==> src/rtl/bus_dev_rx_port.sv <==
// bus_dev_rx_port
// Device-side receive port of the multi-drop bus. Watches the bus push strobe,
// keeps packets addressed to this device (or broadcast, when enabled), and
// buffers them in a DEPTH-entry FIFO that the device drains with pop.
//
// Build option:
//   BUS_RX_BCAST_EN  when defined, packets whose destination equals BCAST_ID
//                    are accepted as hits; otherwise they are ignored.
//
// Ports:
//   clk       in   sole clock, rising edge
//   reset     in   synchronous, active-high
//   push      in   bus delivers D_push this cycle
//   D_push    in   packet; [BITS-1:BITS-8] destination ID, rest payload
//   pop       in   device consumes the head entry
//   D_pop     out  head entry (zeros when empty)
//   pndng     out  FIFO non-empty
//   full      out  count == DEPTH
//   count     out  number of stored entries
//   drop_cnt  out  addressed packets lost to a full FIFO, saturating at 255
//   misroute  out  sticky: a push carried an illegal, non-broadcast destination
module bus_dev_rx_port #(
  parameter int         BITS     = 16,
  parameter int         DRVRS    = 4,
  parameter logic [7:0] ID       = 8'd0,
  parameter int         DEPTH    = 8,
  parameter logic [7:0] BCAST_ID = 8'hFF
) (
  input  logic                     clk,
  input  logic                     reset,
  input  logic                     push,
  input  logic [BITS-1:0]          D_push,
  input  logic                     pop,
  output logic [BITS-1:0]          D_pop,
  output logic                     pndng,
  output logic                     full,
  output logic [$clog2(DEPTH):0]   count,
  output logic [7:0]               drop_cnt,
  output logic                     misroute
);

  localparam int AW = $clog2(DEPTH);
  localparam int CW = AW + 1;

  logic [BITS-1:0] mem [DEPTH];

  logic [AW-1:0] wr_reg;
  logic [AW-1:0] rd_reg;
  logic [CW-1:0] count_reg;
  logic [CW-1:0] count_next;
  logic          pndng_reg;
  logic          full_reg;
  logic [7:0]    drop_cnt_reg;
  logic          misroute_reg;

  logic [7:0] dest;
  logic       bcast_en;
  logic       hit;
  logic       pop_eff;
  logic       wr_en;
  logic       drop;
  logic       bad_dest;

`ifdef BUS_RX_BCAST_EN
  assign bcast_en = 1'b1;
`else
  assign bcast_en = 1'b0;
`endif

  assign dest    = D_push[BITS-1:BITS-8];
  assign hit     = push && ((dest == ID) || (bcast_en && (dest == BCAST_ID)));
  assign pop_eff = pop && pndng_reg;
  // A pop on a full FIFO frees the slot the same edge, so the write still lands.
  assign wr_en   = hit && (!full_reg || pop_eff);
  assign drop    = hit && full_reg && !pop_eff;
  // Misroute is judged on every push, whether or not it targets this port.
  assign bad_dest = push && (int'(dest) >= DRVRS) && (dest != BCAST_ID);

  always_comb begin
    count_next = count_reg;
    case ({wr_en, pop_eff})
      2'b10:   count_next = count_reg + CW'(1);
      2'b01:   count_next = count_reg - CW'(1);
      default: count_next = count_reg;
    endcase
  end

  always_ff @(posedge clk) begin
    if (reset) begin
      wr_reg       <= '0;
      rd_reg       <= '0;
      count_reg    <= '0;
      pndng_reg    <= 1'b0;
      full_reg     <= 1'b0;
      drop_cnt_reg <= '0;
      misroute_reg <= 1'b0;
    end else begin
      if (wr_en)   wr_reg <= wr_reg + AW'(1);
      if (pop_eff) rd_reg <= rd_reg + AW'(1);
      count_reg <= count_next;
      pndng_reg <= (count_next != '0);
      full_reg  <= (count_next == CW'(DEPTH));
      if (drop && (drop_cnt_reg != 8'hFF)) drop_cnt_reg <= drop_cnt_reg + 8'd1;
      if (bad_dest) misroute_reg <= 1'b1;
    end
  end

  // Storage is not reset; each entry loads only when the write pointer selects it.
  generate
    for (genvar gi = 0; gi < DEPTH; gi++) begin : g_mem
      always_ff @(posedge clk) begin
        if (!reset && wr_en && (wr_reg == AW'(gi))) mem[gi] <= D_push;
      end
    end
  endgenerate

  assign D_pop    = pndng_reg ? mem[rd_reg] : '0;
  assign pndng    = pndng_reg;
  assign full     = full_reg;
  assign count    = count_reg;
  assign drop_cnt = drop_cnt_reg;
  assign misroute = misroute_reg;

endmodule

==> config.mk <==
export PLATFORM = asap7
export DESIGN_NAME = bus_dev_rx_port
export DESIGN_NICKNAME = d
export VERILOG_FILES = /design/src/rtl/bus_dev_rx_port.sv
export SDC_FILE = /design/constraint.sdc
export NUM_CORES = 1
export LEC_CHECK = 0
export BUFFER_PORTS_ARGS = -buffer_cell BUFx2_ASAP7_75t_R
export CAP_MARGIN = 20
export CORE_ASPECT_RATIO = 1.25
export CORE_MARGIN = 1.5
export CORE_UTILIZATION = 40
export CORNER = TC
export CTS_CLUSTER_SIZE = 12
export DETAILED_ROUTE_END_ITERATION = 8
export GPL_TIMING_DRIVEN = 1
export HOLD_SLACK_MARGIN = 8.0
export SLEW_MARGIN = 20
export SYNTH_ARGS = -nofsm -noshare
export SYNTH_HDL_FRONTEND = slang
export SYNTH_SLANG_ARGS = --single-unit
==> constraint.sdc <==
# times in ps, capacitances in fF
create_clock -name clk -period 490 [get_ports clk]
set_input_delay 49 -clock clk [delete_from_list [all_inputs] [get_ports clk]]
set_output_delay 49 -clock clk [all_outputs]
set_load 0.5 [all_outputs]
* Word level (Yosys, flattened, before mapping)
Memory sizes are Yosys's and may differ from the RTL's. A register that Yosys moved wholly into a read port is not among the register bits.
Index checks and enable logic that the tools add are counted.
** Storage, ports and cells
- Bits in registers :: 21
- Memory bits (writable) :: 128
- Output and inout bits :: 31
- Logic and storage cells :: 98
- Memories :: 1
** Memory list
- mem :: depth 8, width 16, read ports 1, clocked after Yosys merged registers in 1, wr ports 1, RTL line 45 : logic [BITS-1:0] mem [DEPTH];
** Operators by class
- $add $sub $neg :: 5
- Magnitude comparators :: 1
- Equal/unequal tests :: 12
- Multiplexer cells :: 41
- Reduce and logical (&&, ||, !) cells :: 31
** Operators by type and width (count)
- 16-bit 2-to-1 mux :: 8
- 16-bit OR reduction :: 7
- 3-bit 2-to-1 mux :: 9
- 1-bit 2-to-1 mux :: 23
- 1-bit logical AND :: 17
- 8-bit != test (second input constant) :: 2
- 3-bit equality test (second input constant) :: 4
- 8-bit by 1-bit adder with 8-bit output (second input constant) :: 1
- 8-bit by 3-bit >= comparator with 1-bit output (second input constant) :: 1
- 8-bit zero test :: 1
- 4-bit case mux with 2 select lines :: 1
- 3-bit by 1-bit adder with 3-bit output (second input constant) :: 2
- 3-bit by 2-bit equality test with 1-bit output (second input constant) :: 2
- 4-bit by 1-bit adder with 4-bit output (second input constant) :: 1
- 4-bit equality test (second input constant) :: 1
- 4-bit nonzero test :: 1
- 4-bit by 1-bit subtractor with 4-bit output (second input constant) :: 1
- 3-bit by 1-bit equality test with 1-bit output (second input constant) :: 1
- 1-bit zero test :: 3
- 3-bit zero test :: 1
- 2-bit by 1-bit equality test with 1-bit output (second input constant) :: 1
- 2-bit equality test (second input constant) :: 1
- 1-bit logical OR :: 1

* Depth between registers and ports, before layout
Gate-level depths: netlist of the first run.
- Depth after elaboration :: 15
- Depth in mapped cells :: 10
- Gate-level depth less buffers :: 9

* Worst setup path before layout of the first run
OpenSTA, ideal clock, no wires.
- Path kind :: input port to flip-flop
- Start point :: in D_push[13]
- End point :: reg pndng_reg (netlist: pndng)
- Data arrival time :: 349.4 ps
- Setup slack :: 119.6 ps
- Stages on the path :: 9
- Path buffers :: 1
- Cell sequence :: OR4x1 OR4x1 BUFx6f NAND2x1 FAx1 OA211x2 OR4x1 OA21x2 AOI21x1
** On the way
- Cells in the longest elaborated chain, start to end :: 6
- Elaborated cells on any way between the ends :: 7
- Classes of those cells :: 2 x eq/ne; 1 x mux; 4 x reduce/logical
** Ends and longest elaborated chain
- from (decl) :: RTL line 32 : input logic [BITS-1:0] D_push,
- 8-bit zero test * :: RTL line 71 : assign hit = push && ((dest == ID) || (bcast_en && (dest == BCAST_ID)));
- 1-bit logical AND * :: RTL line 71
- 1-bit logical AND * :: RTL line 74 : assign wr_en = hit && (!full_reg || pop_eff);
- 2-bit by 1-bit equality test with 1-bit output or 2-bit equality test (tied branches) :: RTL line 81 : case ({wr_en, pop_eff})
- 4-bit case mux with 2 select lines * :: RTL line 81
- 4-bit nonzero test * :: RTL line 101 : pndng_reg <= (count_next != '0);
- to (signal assigned) :: RTL line 101
- to (decl) :: RTL line 51 : logic pndng_reg;
Mark *: on every way between the ends. The rest lies on a longest branch, timed or not.
A chain may end at the register's enable or synchronous reset.

==> results.md, run 1 <==
| Parameter | Value | Unit |
| --- | --- | --- |
| Status | finished, final reports clean | - |
| Kind of path behind the tightest hold check | primary input to flop | - |
| M2 Routed Length | 769 | um |
| Post-route cell area | 109 | um^2 |
| Share of the cycle needed by the critical path after routing | 92.8 | % |
| Number of flip-flops in the largest register | 128 | - |
| Clock buffers created by TritonCTS | 17 | - |
| Compound-cell area share of the yosys netlist | 15.9 | % |
| Terminating pin of the worst hold path | mem[3][1] | - |
| Synth Net Count | 776 | - |
| # clock sinks | 152 | - |
| Overall die width | 17.0 | um |
| Maximum buffer depth of the clock tree | 2 | - |
| Prevailing post-synth register cell | DFFHQNx1 | - |
| Vertical die dimension | 20.6 | um |
| Critical hold path startpoint | D_push[1] | - |
| # port buffers | 50 | - |
| Layout overhead on the synthesized area | 11.0 | % |
| Reg2reg start | pndng | - |
| Count of antenna-violating nets left after detailed routing | 0 | - |
| Number of global-route vias before repair | 5,849 | - |
| Power per cell area | 8180 | nW/um^2 |
| Overall global routing resource usage | 6.40 | % |
| Count of yosys warnings during synthesis | 1 | - |
| Final #Nets | 812 | - |
| Total of flip-flops plus latches after synthesis | 152 | - |
| Post-route DRC violation count | 0 | - |
| Fraction of the mapped netlist area in adder cells | 0.207 | % |
| Post-CTS Setup Inserts | 0 | - |
| Pin slew with the least headroom to its limit | 155 | ps |
| Main combinational cell family by area after synthesis | simple AND/OR/NAND/NOR gates | - |
| Maximum ir drop on the vdd rail | 2610 | uV |
| Estimated wirelength of the detail-placed design | 1.19 | mm |
| Post-Route Skew | 6.25 | ps |
| Number of top-level pins | 51 | - |
| Core box area | 242 | um^2 |
| Critical Path Start Type | flop | - |
| Via Count | 6,193 | - |
| Relative slew slack | 51.5 | % |
| Async set or reset register ratio after synthesis | 0 | % |
| TNS Setup | 0 | ps |
| Drt initial violations | 135 | - |
| Timing-limited maximum frequency | 2.20 | GHz |
| Highest fanout seen on the critical path | 69 | - |
| Clock transition at the registers of the reported paths | 18 | ps |
| Kind of end point of the critical path | output port | - |
| Die footprint | 350 | um^2 |
| Kind of critical path | flop to output port | - |
| Worst-case register-to-register setup slack | 159 | ps |
| Total Routed Length | 1.83 | mm |
| Share of final-layout standard cells stronger than drive strength 1 | 33.1 | % |
| Xor/xnor share of the synthesized area | 1.48 | % |
| Mapped cell area | 98.6 | um^2 |
| Pin count of the biggest net entering global routing | 70 | - |
| Worst skew pair latency | 87 | ps |
| Max-Cap Viols | 0 | - |
| Share of synthesized area occupied by flip-flops and latches | 45.0 | % |
| Number of hold violations in the final report | 0 | - |
| Gate count after technology mapping | 755 | - |
| Routed wl M4 | 117 | um |
| First-pass GRT wire length | 2.88 | mm |
| Total of fill cells in the finished design | 1,191 | - |
| Setup repair after global routing missed its margin | false | - |
| Effective utilization at floorplan | 40.8 | % |
| Path depth of the worst reg2reg path | 8 | - |
| Clock Tree Root | BUFx4 | - |
| Total count of max-transition violations in the final report | 0 | - |
| Share of synthesized cell area in and, or, nand and nor gates | 28.4 | % |
| Global-route congestion overflow total | 0 | - |
| Number of diodes | 0 | - |
| Netlist cell types | 35 | - |
| Arr. time, crit path | 406 | ps |
| Instance area at placement | 102 | um^2 |
| Post-detailed-route via-to-cell ratio | 6.64 | - |
| Tmin final | 455 | ps |
| H-Tree Depth | 4 | - |
| Clock tree from TritonCTS | built | - |
| Site Rows | 64 | - |
| R2R Path End | pndng | - |
| Detailed-routed wire length on M3 | 915 | um |
| Critical Path RT | 441 | ps |
| RD Place Congestion | 0.544 | - |
| Hold Path Depth | 3 | - |
| Post-DR wirelength/cell | 1.96 | um |
| Lkg Pwr | 106 | nW |
| Count of TritonRoute iterations in the first routing pass | 2 | - |
| Final setup violation count | 0 | - |
| Synthesized area per cell | 0.131 | um^2 |
through the flow:
stage                     std cells  utilization, %  power (mW)  setup WS [ps]  hold slack [ps]
final                           932            45.3       0.895           35.3             14.4
after global routing            932            45.3       0.920           21.9             9.03
after CTS                       932            45.3       0.902           39.4             13.3
after detailed placement        888            42.1       0.549           61.0             54.4
after global placement          888            42.1       0.547           70.8             54.6
after floorplan                 755               -       0.508            120             52.4
per-layer routing:
layer / global-route usage, % / vias up / share of wire (%)
M7: 0 / - / 0
M6: 0 / 0 / 0
M5: 1.50 / 0 / 1.5
M4: 2.43 / 27 / 6.4
M3: 12.9 / 198 / 50
M2: 14.3 / 3444 / 42
M1: - / 2524 / -
cell families (layout without fill, tap and decap cells):
group,after synthesis,after routing
flip-flops,152,152
adder cells (fa/ha/maj),1,1
buffers and inverters,141,190
AO/OA/AOI/OAI,144,144
XOR/XNOR,9,9
AND/OR/NAND/NOR,308,308
cells in the mapped netlist (6+ instances only):
library cell / instances / share of area (%)
DFFHQNx1: 152 / 45
NAND2x1: 104 / 9.2
INVx1: 89 / 3.9
NOR2x1: 81 / 7.2
OA211x2: 66 / 7.8
OR3x1: 42 / 3.7
OA21x2: 36 / 3.7
BUFx2: 32 / 2.4
AND3x1: 28 / 2.5
AND2x2: 26 / 2.3
AO21x1: 17 / 1.5
AO21x2: 16 / 1.7
BUFx6f: 8 / 1.2
XNOR2x2: 7 / 1.1
BUFx3: 6 / 0.53
how the worst max path moves through the flow:
stage          endpoint  slack, ps       start  cells after the start
5_1_grt        D_pop[8]         22        flop                      6
6_report       D_pop[8]         35        flop                      5
4_1_cts        D_pop[8]         39        flop                      6
3_5_place_dp      pndng         61  D_push[13]                      9
2_1_floorplan     pndng        120  D_push[13]                      9
3_3_place_gp      pndng         71  D_push[13]                      9
what timing repair did:
item	4_1_cts	5_1_grt
endpoints found under the hold margin	68	0
hold buffers	12	0
setup endpoints to repair	12	0
resized for setup	1	0
cells in the final DEF (no fill, tap or decap), types with 2 or more instances in the layout:
cell / count
AND3x1: 28
CKINVDCx5p33: 3
INVx6: 5
AO21x2: 16
INVx1: 88
NOR3x2: 2
NAND2x1: 104
NOR2x2: 2
OR5x1: 5
XNOR2x2: 7
AOI21x1: 3
BUFx10: 18
DFFHQNx1: 151
NOR3x1: 2
OA21x2: 36
AO21x1: 17
OR4x1: 5
OR2x2: 5
OR3x1: 42
BUFx2: 62
AND4x1: 2
BUFx3: 5
CKINVDCx6p67: 3
OAI21x1: 4
AND2x2: 26
AOI211x1: 2
NOR2x1: 81
OA211x2: 66
report_power, final:
group	switching (mW)	internal (mW)	total (mW)	leakage [nW]
sequential	0.0128	0.381	0.394	32.6
combinational	0.0708	0.0711	0.142	65.0
clock	0.169	0.191	0.360	7.98
total	0.253	0.643	0.895	106
final cells by class:
type,instances,area [um^2],area share (%)
tap,128,3.73,3.41
multi-input combinational,462,45.3,41.4
sequential,152,44.4,40.5
clock buffer,19,4.01,3.66
timing repair buffer,69,5.31,4.85
inverter,89,3.91,3.57
clock inverter,13,2.77,2.53
worst max-delay path, stage by stage, from the launching register on:
cell and delay, ps:
DFFHQNx3 114, BUFx10 62, OA211x2 52, OR3x1 33
AND3x1 20, BUFx2 18
No activity file was read; power rests on OpenSTA's default activity.
==> run 2: changes to the inputs <==
- BUFFER_PORTS_ARGS: -buffer_cell BUFx2_ASAP7_75t_R -> -buffer_cell BUFx4_ASAP7_75t_R
- PLACE_DENSITY: unset -> 0.61
==> run 2 against run 1 <==
Sequential cell count is the same; die area is the same; worst hold slack gained 2.7 ps; total power grew 0.52%; clock power shrank 3%; critical path depth is the same; clock-buffer cell count grew 4; utilization grew 0.24 points.
==> results.md, run 2 (synthesized netlist as in run 1, its figures left out) <==
| Parameter | Value | Unit | vs previous |
| --- | --- | --- | --- |
| Status | finished, final reports clean | - |  |
| Internal power summed over all cells | 0.663 | mW | +3.1% |
| Gate power share | 17.8 | % | +1.9 points |
| Pin slew with the least headroom to its limit | 209 | ps | +53.7 ps |
| Kind of critical path | flop to output port | - |  |
| Effective utilization at floorplan | 40.8 | % | unchanged |
| Clock tree from TritonCTS | built | - |  |
| Fin worst setup slack | 32.4 | ps | -2.87 ps |
| Clock group share of total power | 38.7 | % | -1.5 points |
| Drt initial violations | 109 | - | -19% |
| Number of cells in the design after placement | 888 | - | unchanged |
| Setup repair after global routing missed its margin | false | - |  |
| CP peak stage delay | 95 | ps | -20 ps |
| Via Count | 6,201 | - | +0.13% |
| Pin count of the biggest net entering global routing | 55 | - | -21% |
| Estimated wirelength of the detail-placed design | 1.17 | mm | -1.2% |
| Overall global routing resource usage | 6.29 | % | -0.11 points |
| Number of diodes | 0 | - | unchanged |
| Post-Route Skew | 6.17 | ps | -0.0757 ps |
| Sw Pwr | 0.237 | mW | -6.2% |
| Site Rows | 64 | - | unchanged |
| Total Routed Length | 1.80 | mm | -1.7% |
| Timing-limited maximum frequency | 2.19 | GHz | -0.63% |
| Share of final-layout standard cells stronger than drive strength 1 | 32.9 | % | -0.21 points |
| Count of cells resized by post-cts repair | 0 | - | -1 |
| Highest fanout seen on the critical path | 54 | - | -22% |
| Count of antenna-violating nets left after detailed routing | 0 | - | unchanged |
| Arr. time, crit path | 409 | ps | +3 ps |
| Count of TritonRoute iterations in the first routing pass | 4 | - | +2 |
| Clock Tree Root | BUFx4 | - |  |
| Highest-count cells in the layout ignoring fill and taps | DFFHQNx1 (151), NAND2x1 (104), INVx1 (89), NOR2x1 (81), OA211x2 (66) | - |  |
| First-pass GRT wire length | 2.86 | mm | -0.49% |
| Kind of end point of the critical path | output port | - |  |
| Critical Path Start Type | flop | - |  |
| Pre-CTS worst setup slack | 57.4 | ps | -3.59 ps |
| RD Place Congestion | 0.532 | - | -2.2% |
| Overall die width | 17.0 | um | unchanged |
| Share of the cycle needed by the critical path after routing | 93.4 | % | +0.59 points |
| Maximum buffer depth of the clock tree | 2 | - | unchanged |
| Sequence of cells on the critical path | BUFx6f, OA211x2, OR3x1, AND3x1, BUFx4 | - |  |
| Number of global-route vias before repair | 5,886 | - | +0.63% |
| Layout overhead on the synthesized area | 11.6 | % |  |
| # port buffers | 50 | - | unchanged |
| Maximum ir drop on the vdd rail | 2620 | uV | +0.42% |
| Max-Cap Viols | 0 | - | unchanged |
| Sequential cell fraction of total power | 43.4 | % | -0.6 points |
| TNS Setup | 0 | ps | unchanged |
| Lkg Pwr | 109 | nW | +2.8% |
| Number of hold violations in the final report | 0 | - | unchanged |
| Clock transition at the registers of the reported paths | 16 | ps | -2 ps |
| Post-detailed-route via-to-cell ratio | 6.66 | - | +0.24% |
| Total power consumption of the routed design | 0.900 | mW | +0.52% |
| Final setup violation count | 0 | - | unchanged |
| Number of flip-flops in the largest register | 128 | - | unchanged |
| Tmin final | 458 | ps | +2.87 ps |
| Total count of max-transition violations in the final report | 0 | - | unchanged |
| Switching power as a share of total power | 26.4 | % | -1.9 points |
| # clock sinks | 152 | - | unchanged |
| Relative slew slack | 34.7 | % | -17 points |
| Die footprint | 350 | um^2 | unchanged |
| Post-route DRC violation count | 0 | - | unchanged |
| Power per cell area | 8180 | nW/um^2 | about the same |
| Vertical die dimension | 20.6 | um | unchanged |
| Critical Path RT | 441 | ps | about the same |
| Cell with the largest stage delay on the worst path | DFFHQNx3 | - |  |
| Post-DR wirelength/cell | 1.93 | um | -1.6% |
| Utilization of the core after routing | 45.5 | % | +0.24 points |
| Final #Nets | 811 | - | -0.12% |
| Core box area | 242 | um^2 | unchanged |
| H-Tree Depth | 4 | - | unchanged |
| Post-Layout Cell Count | 931 | - | -0.11% |
| Kind of path behind the tightest hold check | primary input to flop | - |  |
| Number of top-level pins | 51 | - | unchanged |
| Leading cell type in the layout, fill and taps excluded | DFFHQNx1 | - |  |
| Worst skew pair latency | 85 | ps | about the same |
| Global-route congestion overflow total | 0 | - | unchanged |
| Clock buffers created by TritonCTS | 17 | - | unchanged |
## run 2: area by class of cell
| class | count | area, um^2 |
|---|---|---|
| multi-input combinational | 462 | 45.3 |
| sequential | 152 | 44.4 |
| tap | 128 | 3.73 |
| timing repair buffer | 68 | 6.71 |
| fill | 1196 | 132 |
| clock inverter | 9 | 1.55 |
| clock buffer | 23 | 4.43 |
| inverter | 89 | 3.89 |
## run 2: routing by layer
metal | part of all wire, % | routed length, um | global-route usage (%) | up-vias
M1 | - | - | - | 2522
M2 | 42 | 756 | 14.4 | 3403
M3 | 49 | 889 | 12.5 | 249
M4 | 7.1 | 128 | 2.35 | 27
M5 | 1.4 | 26 | 1.36 | 0
M6 | 0 | 0 | 0 | 0
M7 | 0 | 0 | 0 | -
## run 2: what timing repair did
action                                 in CTS  in global routing
hold buffers                               10                  0
setup endpoints to repair                   0                  5
endpoints found under the hold margin      67                  0
setup buffers                               0                  1
## run 2: per-stage QoR
stage | hold slack [ps] | area, um^2
after floorplan | 52.4 | 98.6
after global placement | 54.6 | 103
after detailed placement | 54.6 | 103
after CTS | 14.5 | 110
after global routing | 12.9 | 110
final | 17.0 | 110
## run 2: worst paths after layout
kind / depth (start not counted) / startpoint / slack, ps / end
max reg2reg: 7 / pndng / 142 / mem[7][8]
min: 4 / pop / 17 / flop
max: 5 / flop / 32 / D_pop[9]
min reg2reg: 1 / mem[1][11] / 55 / mem[1][11]
## run 2: critical path: cells and delay by family, from the launching register on
family | cells | cell delay, ps
AOI/OAI and AO/OA | 1 | 65
buffers and inverters | 2 | 64
DFF | 1 | 95
and+or+nand+nor | 2 | 53
## run 2: power groups by stage
stage               registers [mW]  logic (mW)  clock network (mW)
floorplan                    0.400       0.109                   0
global placement             0.405       0.155                   0
detailed placement           0.406       0.157                   0
CTS                          0.394       0.159               0.353
global route                 0.391       0.169               0.363
finish                       0.391       0.160               0.349
==> run 3: changes to the inputs <==
- RECOVER_POWER: unset -> 100
==> run 3 against run 2 <==
Via count is essentially flat; clock skew barely moved; sequential share of layout area increased by 0.16 points; clock power barely moved; cell area shrank 0.40%; non-clock buffer count unchanged; clock-buffer cell count did not move; largest power group unchanged; highest routed layer unchanged.
==> results.md, run 3 (synthesized netlist as in run 1, its figures left out) <==
| Parameter | Value | Unit | vs previous |
| --- | --- | --- | --- |
| Number of global-route vias before repair | 5,886 | - | unchanged |
| Worst slack on hold paths | 15.9 | ps | -1.17 ps |
| Highest-count cells in the layout ignoring fill and taps | DFFHQNx1 (151), NAND2x1 (104), INVx1 (89), NOR2x1 (83), OA211x2 (66) | - |  |
| Estimated wirelength of the detail-placed design | 1.17 | mm | unchanged |
| Critical Path RT | 441 | ps | about the same |
| Clock Tree Root | BUFx4 | - |  |
| Core box area | 242 | um^2 | unchanged |
| Setup repair after global routing missed its margin | false | - |  |
| Number of diodes | 0 | - | unchanged |
| Number of top-level pins | 51 | - | unchanged |
| Total power consumption of the routed design | 0.900 | mW | about the same |
| Post-Layout Cell Count | 931 | - | unchanged |
| Worst skew pair latency | 85 | ps | about the same |
| Layout overhead on the synthesized area | 11.2 | % |  |
| Kind of critical path | flop to output port | - |  |
| Relative slew slack | 17.6 | % | -17 points |
| Kind of end point of the critical path | output port | - |  |
| Clock transition at the registers of the reported paths | 17 | ps | about the same |
| Fin worst setup slack | 31.2 | ps | -1.20 ps |
| RD Place Congestion | 0.532 | - | unchanged |
| Leading cell type in the layout, fill and taps excluded | DFFHQNx1 | - |  |
| Power per cell area | 8220 | nW/um^2 | +0.44% |
| Instance area at placement | 103 | um^2 | unchanged |
| Tmin final | 459 | ps | +1.20 ps |
| Number of hold violations in the final report | 0 | - | unchanged |
| # clock sinks | 152 | - | unchanged |
| Max-Cap Viols | 0 | - | unchanged |
| Kind of path behind the tightest hold check | primary input to flop | - |  |
| Count of TritonRoute iterations in the first routing pass | 3 | - | -1 |
| Utilization of the core after routing | 45.3 | % | -0.18 points |
| Overall die width | 17.0 | um | unchanged |
| Drt initial violations | 104 | - | -4.6% |
| Die footprint | 350 | um^2 | unchanged |
| # port buffers | 50 | - | unchanged |
| Timing-limited maximum frequency | 2.18 | GHz | -0.26% |
| Sequence of cells on the critical path | BUFx6f, OA211x2, OR3x1, AND3x1, BUFx4 | - |  |
| Post-detailed-route via-to-cell ratio | 6.66 | - | about the same |
| Via Count | 6,204 | - | +0.048% |
| TNS Setup | 0 | ps | unchanged |
| Pin count of the biggest net entering global routing | 55 | - | unchanged |
| H-Tree Depth | 4 | - | unchanged |
| Site Rows | 64 | - | unchanged |
| Total of fill cells in the finished design | 1,201 | - | +0.42% |
| Critical Path Start Type | flop | - |  |
| Post-route DRC violation count | 0 | - | unchanged |
| Share of the cycle needed by the critical path after routing | 93.6 | % | +0.24 points |
| Pre-CTS worst setup slack | 57.4 | ps | unchanged |
| Effective utilization at floorplan | 40.8 | % | unchanged |
| Post-route cell area | 110 | um^2 | -0.40% |
| Total Routed Length | 1.80 | mm | +0.28% |
| Overall global routing resource usage | 6.29 | % | unchanged |
| Final #Nets | 811 | - | unchanged |
| Post-DR wirelength/cell | 1.94 | um | +0.28% |
| Maximum ir drop on the vdd rail | 2630 | uV | +0.11% |
| Pin slew with the least headroom to its limit | 264 | ps | +54.7 ps |
| Number of flip-flops in the largest register | 128 | - | unchanged |
| Final setup violation count | 0 | - | unchanged |
| Clock buffers created by TritonCTS | 17 | - | unchanged |
| Share of final-layout standard cells stronger than drive strength 1 | 32.3 | % | -0.62 points |
| CP peak stage delay | 95 | ps | about the same |
| Total count of max-transition violations in the final report | 0 | - | unchanged |
| Worst-case register-to-register setup slack | 81 | ps | -61 ps |
| First-pass GRT wire length | 2.86 | mm | unchanged |
| Number of cells in the design after placement | 888 | - | unchanged |
| Maximum buffer depth of the clock tree | 2 | - | unchanged |
| Cell with the largest stage delay on the worst path | DFFHQNx3 | - |  |
| Status | finished, final reports clean | - |  |
| Global-route congestion overflow total | 0 | - | unchanged |
| Arr. time, crit path | 410 | ps | about the same |
| Count of antenna-violating nets left after detailed routing | 0 | - | unchanged |
| Clock tree from TritonCTS | built | - |  |
| Highest fanout seen on the critical path | 54 | - | unchanged |
| Vertical die dimension | 20.6 | um | unchanged |
| Lkg Pwr | 108 | nW | -0.41% |
| Post-Route Skew | 6.16 | ps | -0.0139 ps |
-- run 3: power by group --
group / internal (mW) / total [mW] / switching, mW
combinational: 0.0853 / 0.160 / 0.0749
sequential: 0.382 / 0.391 / 0.00934
clock: 0.196 / 0.349 / 0.154
total: 0.662 / 0.900 / 0.238
-- run 3: worst paths after layout --
path | end | startpoint | cells past startpoint
worst max-delay path | D_pop[9] | flop | 5
worst min register to register | mem[1][11] | mem[1][11] | 1
worst min-delay path | flop | pop | 4
worst max register to register | mem[2][6] | pndng | 7
-- run 3: final cells by class --
class	instances	area, um^2	area share [%]
clock buffers	23	4.43	4.05
clock inverters	9	1.55	1.41
inverters	89	3.89	3.55
multi-input cells	462	45.0	41.0
flip-flops and latches	152	44.4	40.5
well taps	128	3.73	3.41
repair buffers	68	6.66	6.08
-- run 3: timing repair --
item / 4_1_cts / 5_1_grt
hold endpoints to repair: 67 / 0
hold buffers: 10 / 0
gates resized for setup: 0 / 0
setup endpoints to repair: 0 / 5
setup buffers: 0 / 1
-- run 3: critical path: cells and delay by family (launching register included) --
family,cells,cell delay [ps]
AO/OA/AOI/OAI,1,65
AND/OR/NAND/NOR,2,53
buffers and inverters,2,64
flip-flops,1,95
-- run 3: routing by layer --
metal	GRT usage [%]	part of all wire (%)	wire, um	up-vias
M7	0	0	0	-
M5	1.36	1.3	23	0
M3	12.5	49	891	241
M4	2.35	6.8	123	19
M1	-	-	-	2524
M2	14.4	42	765	3420
M6	0	0	0	0
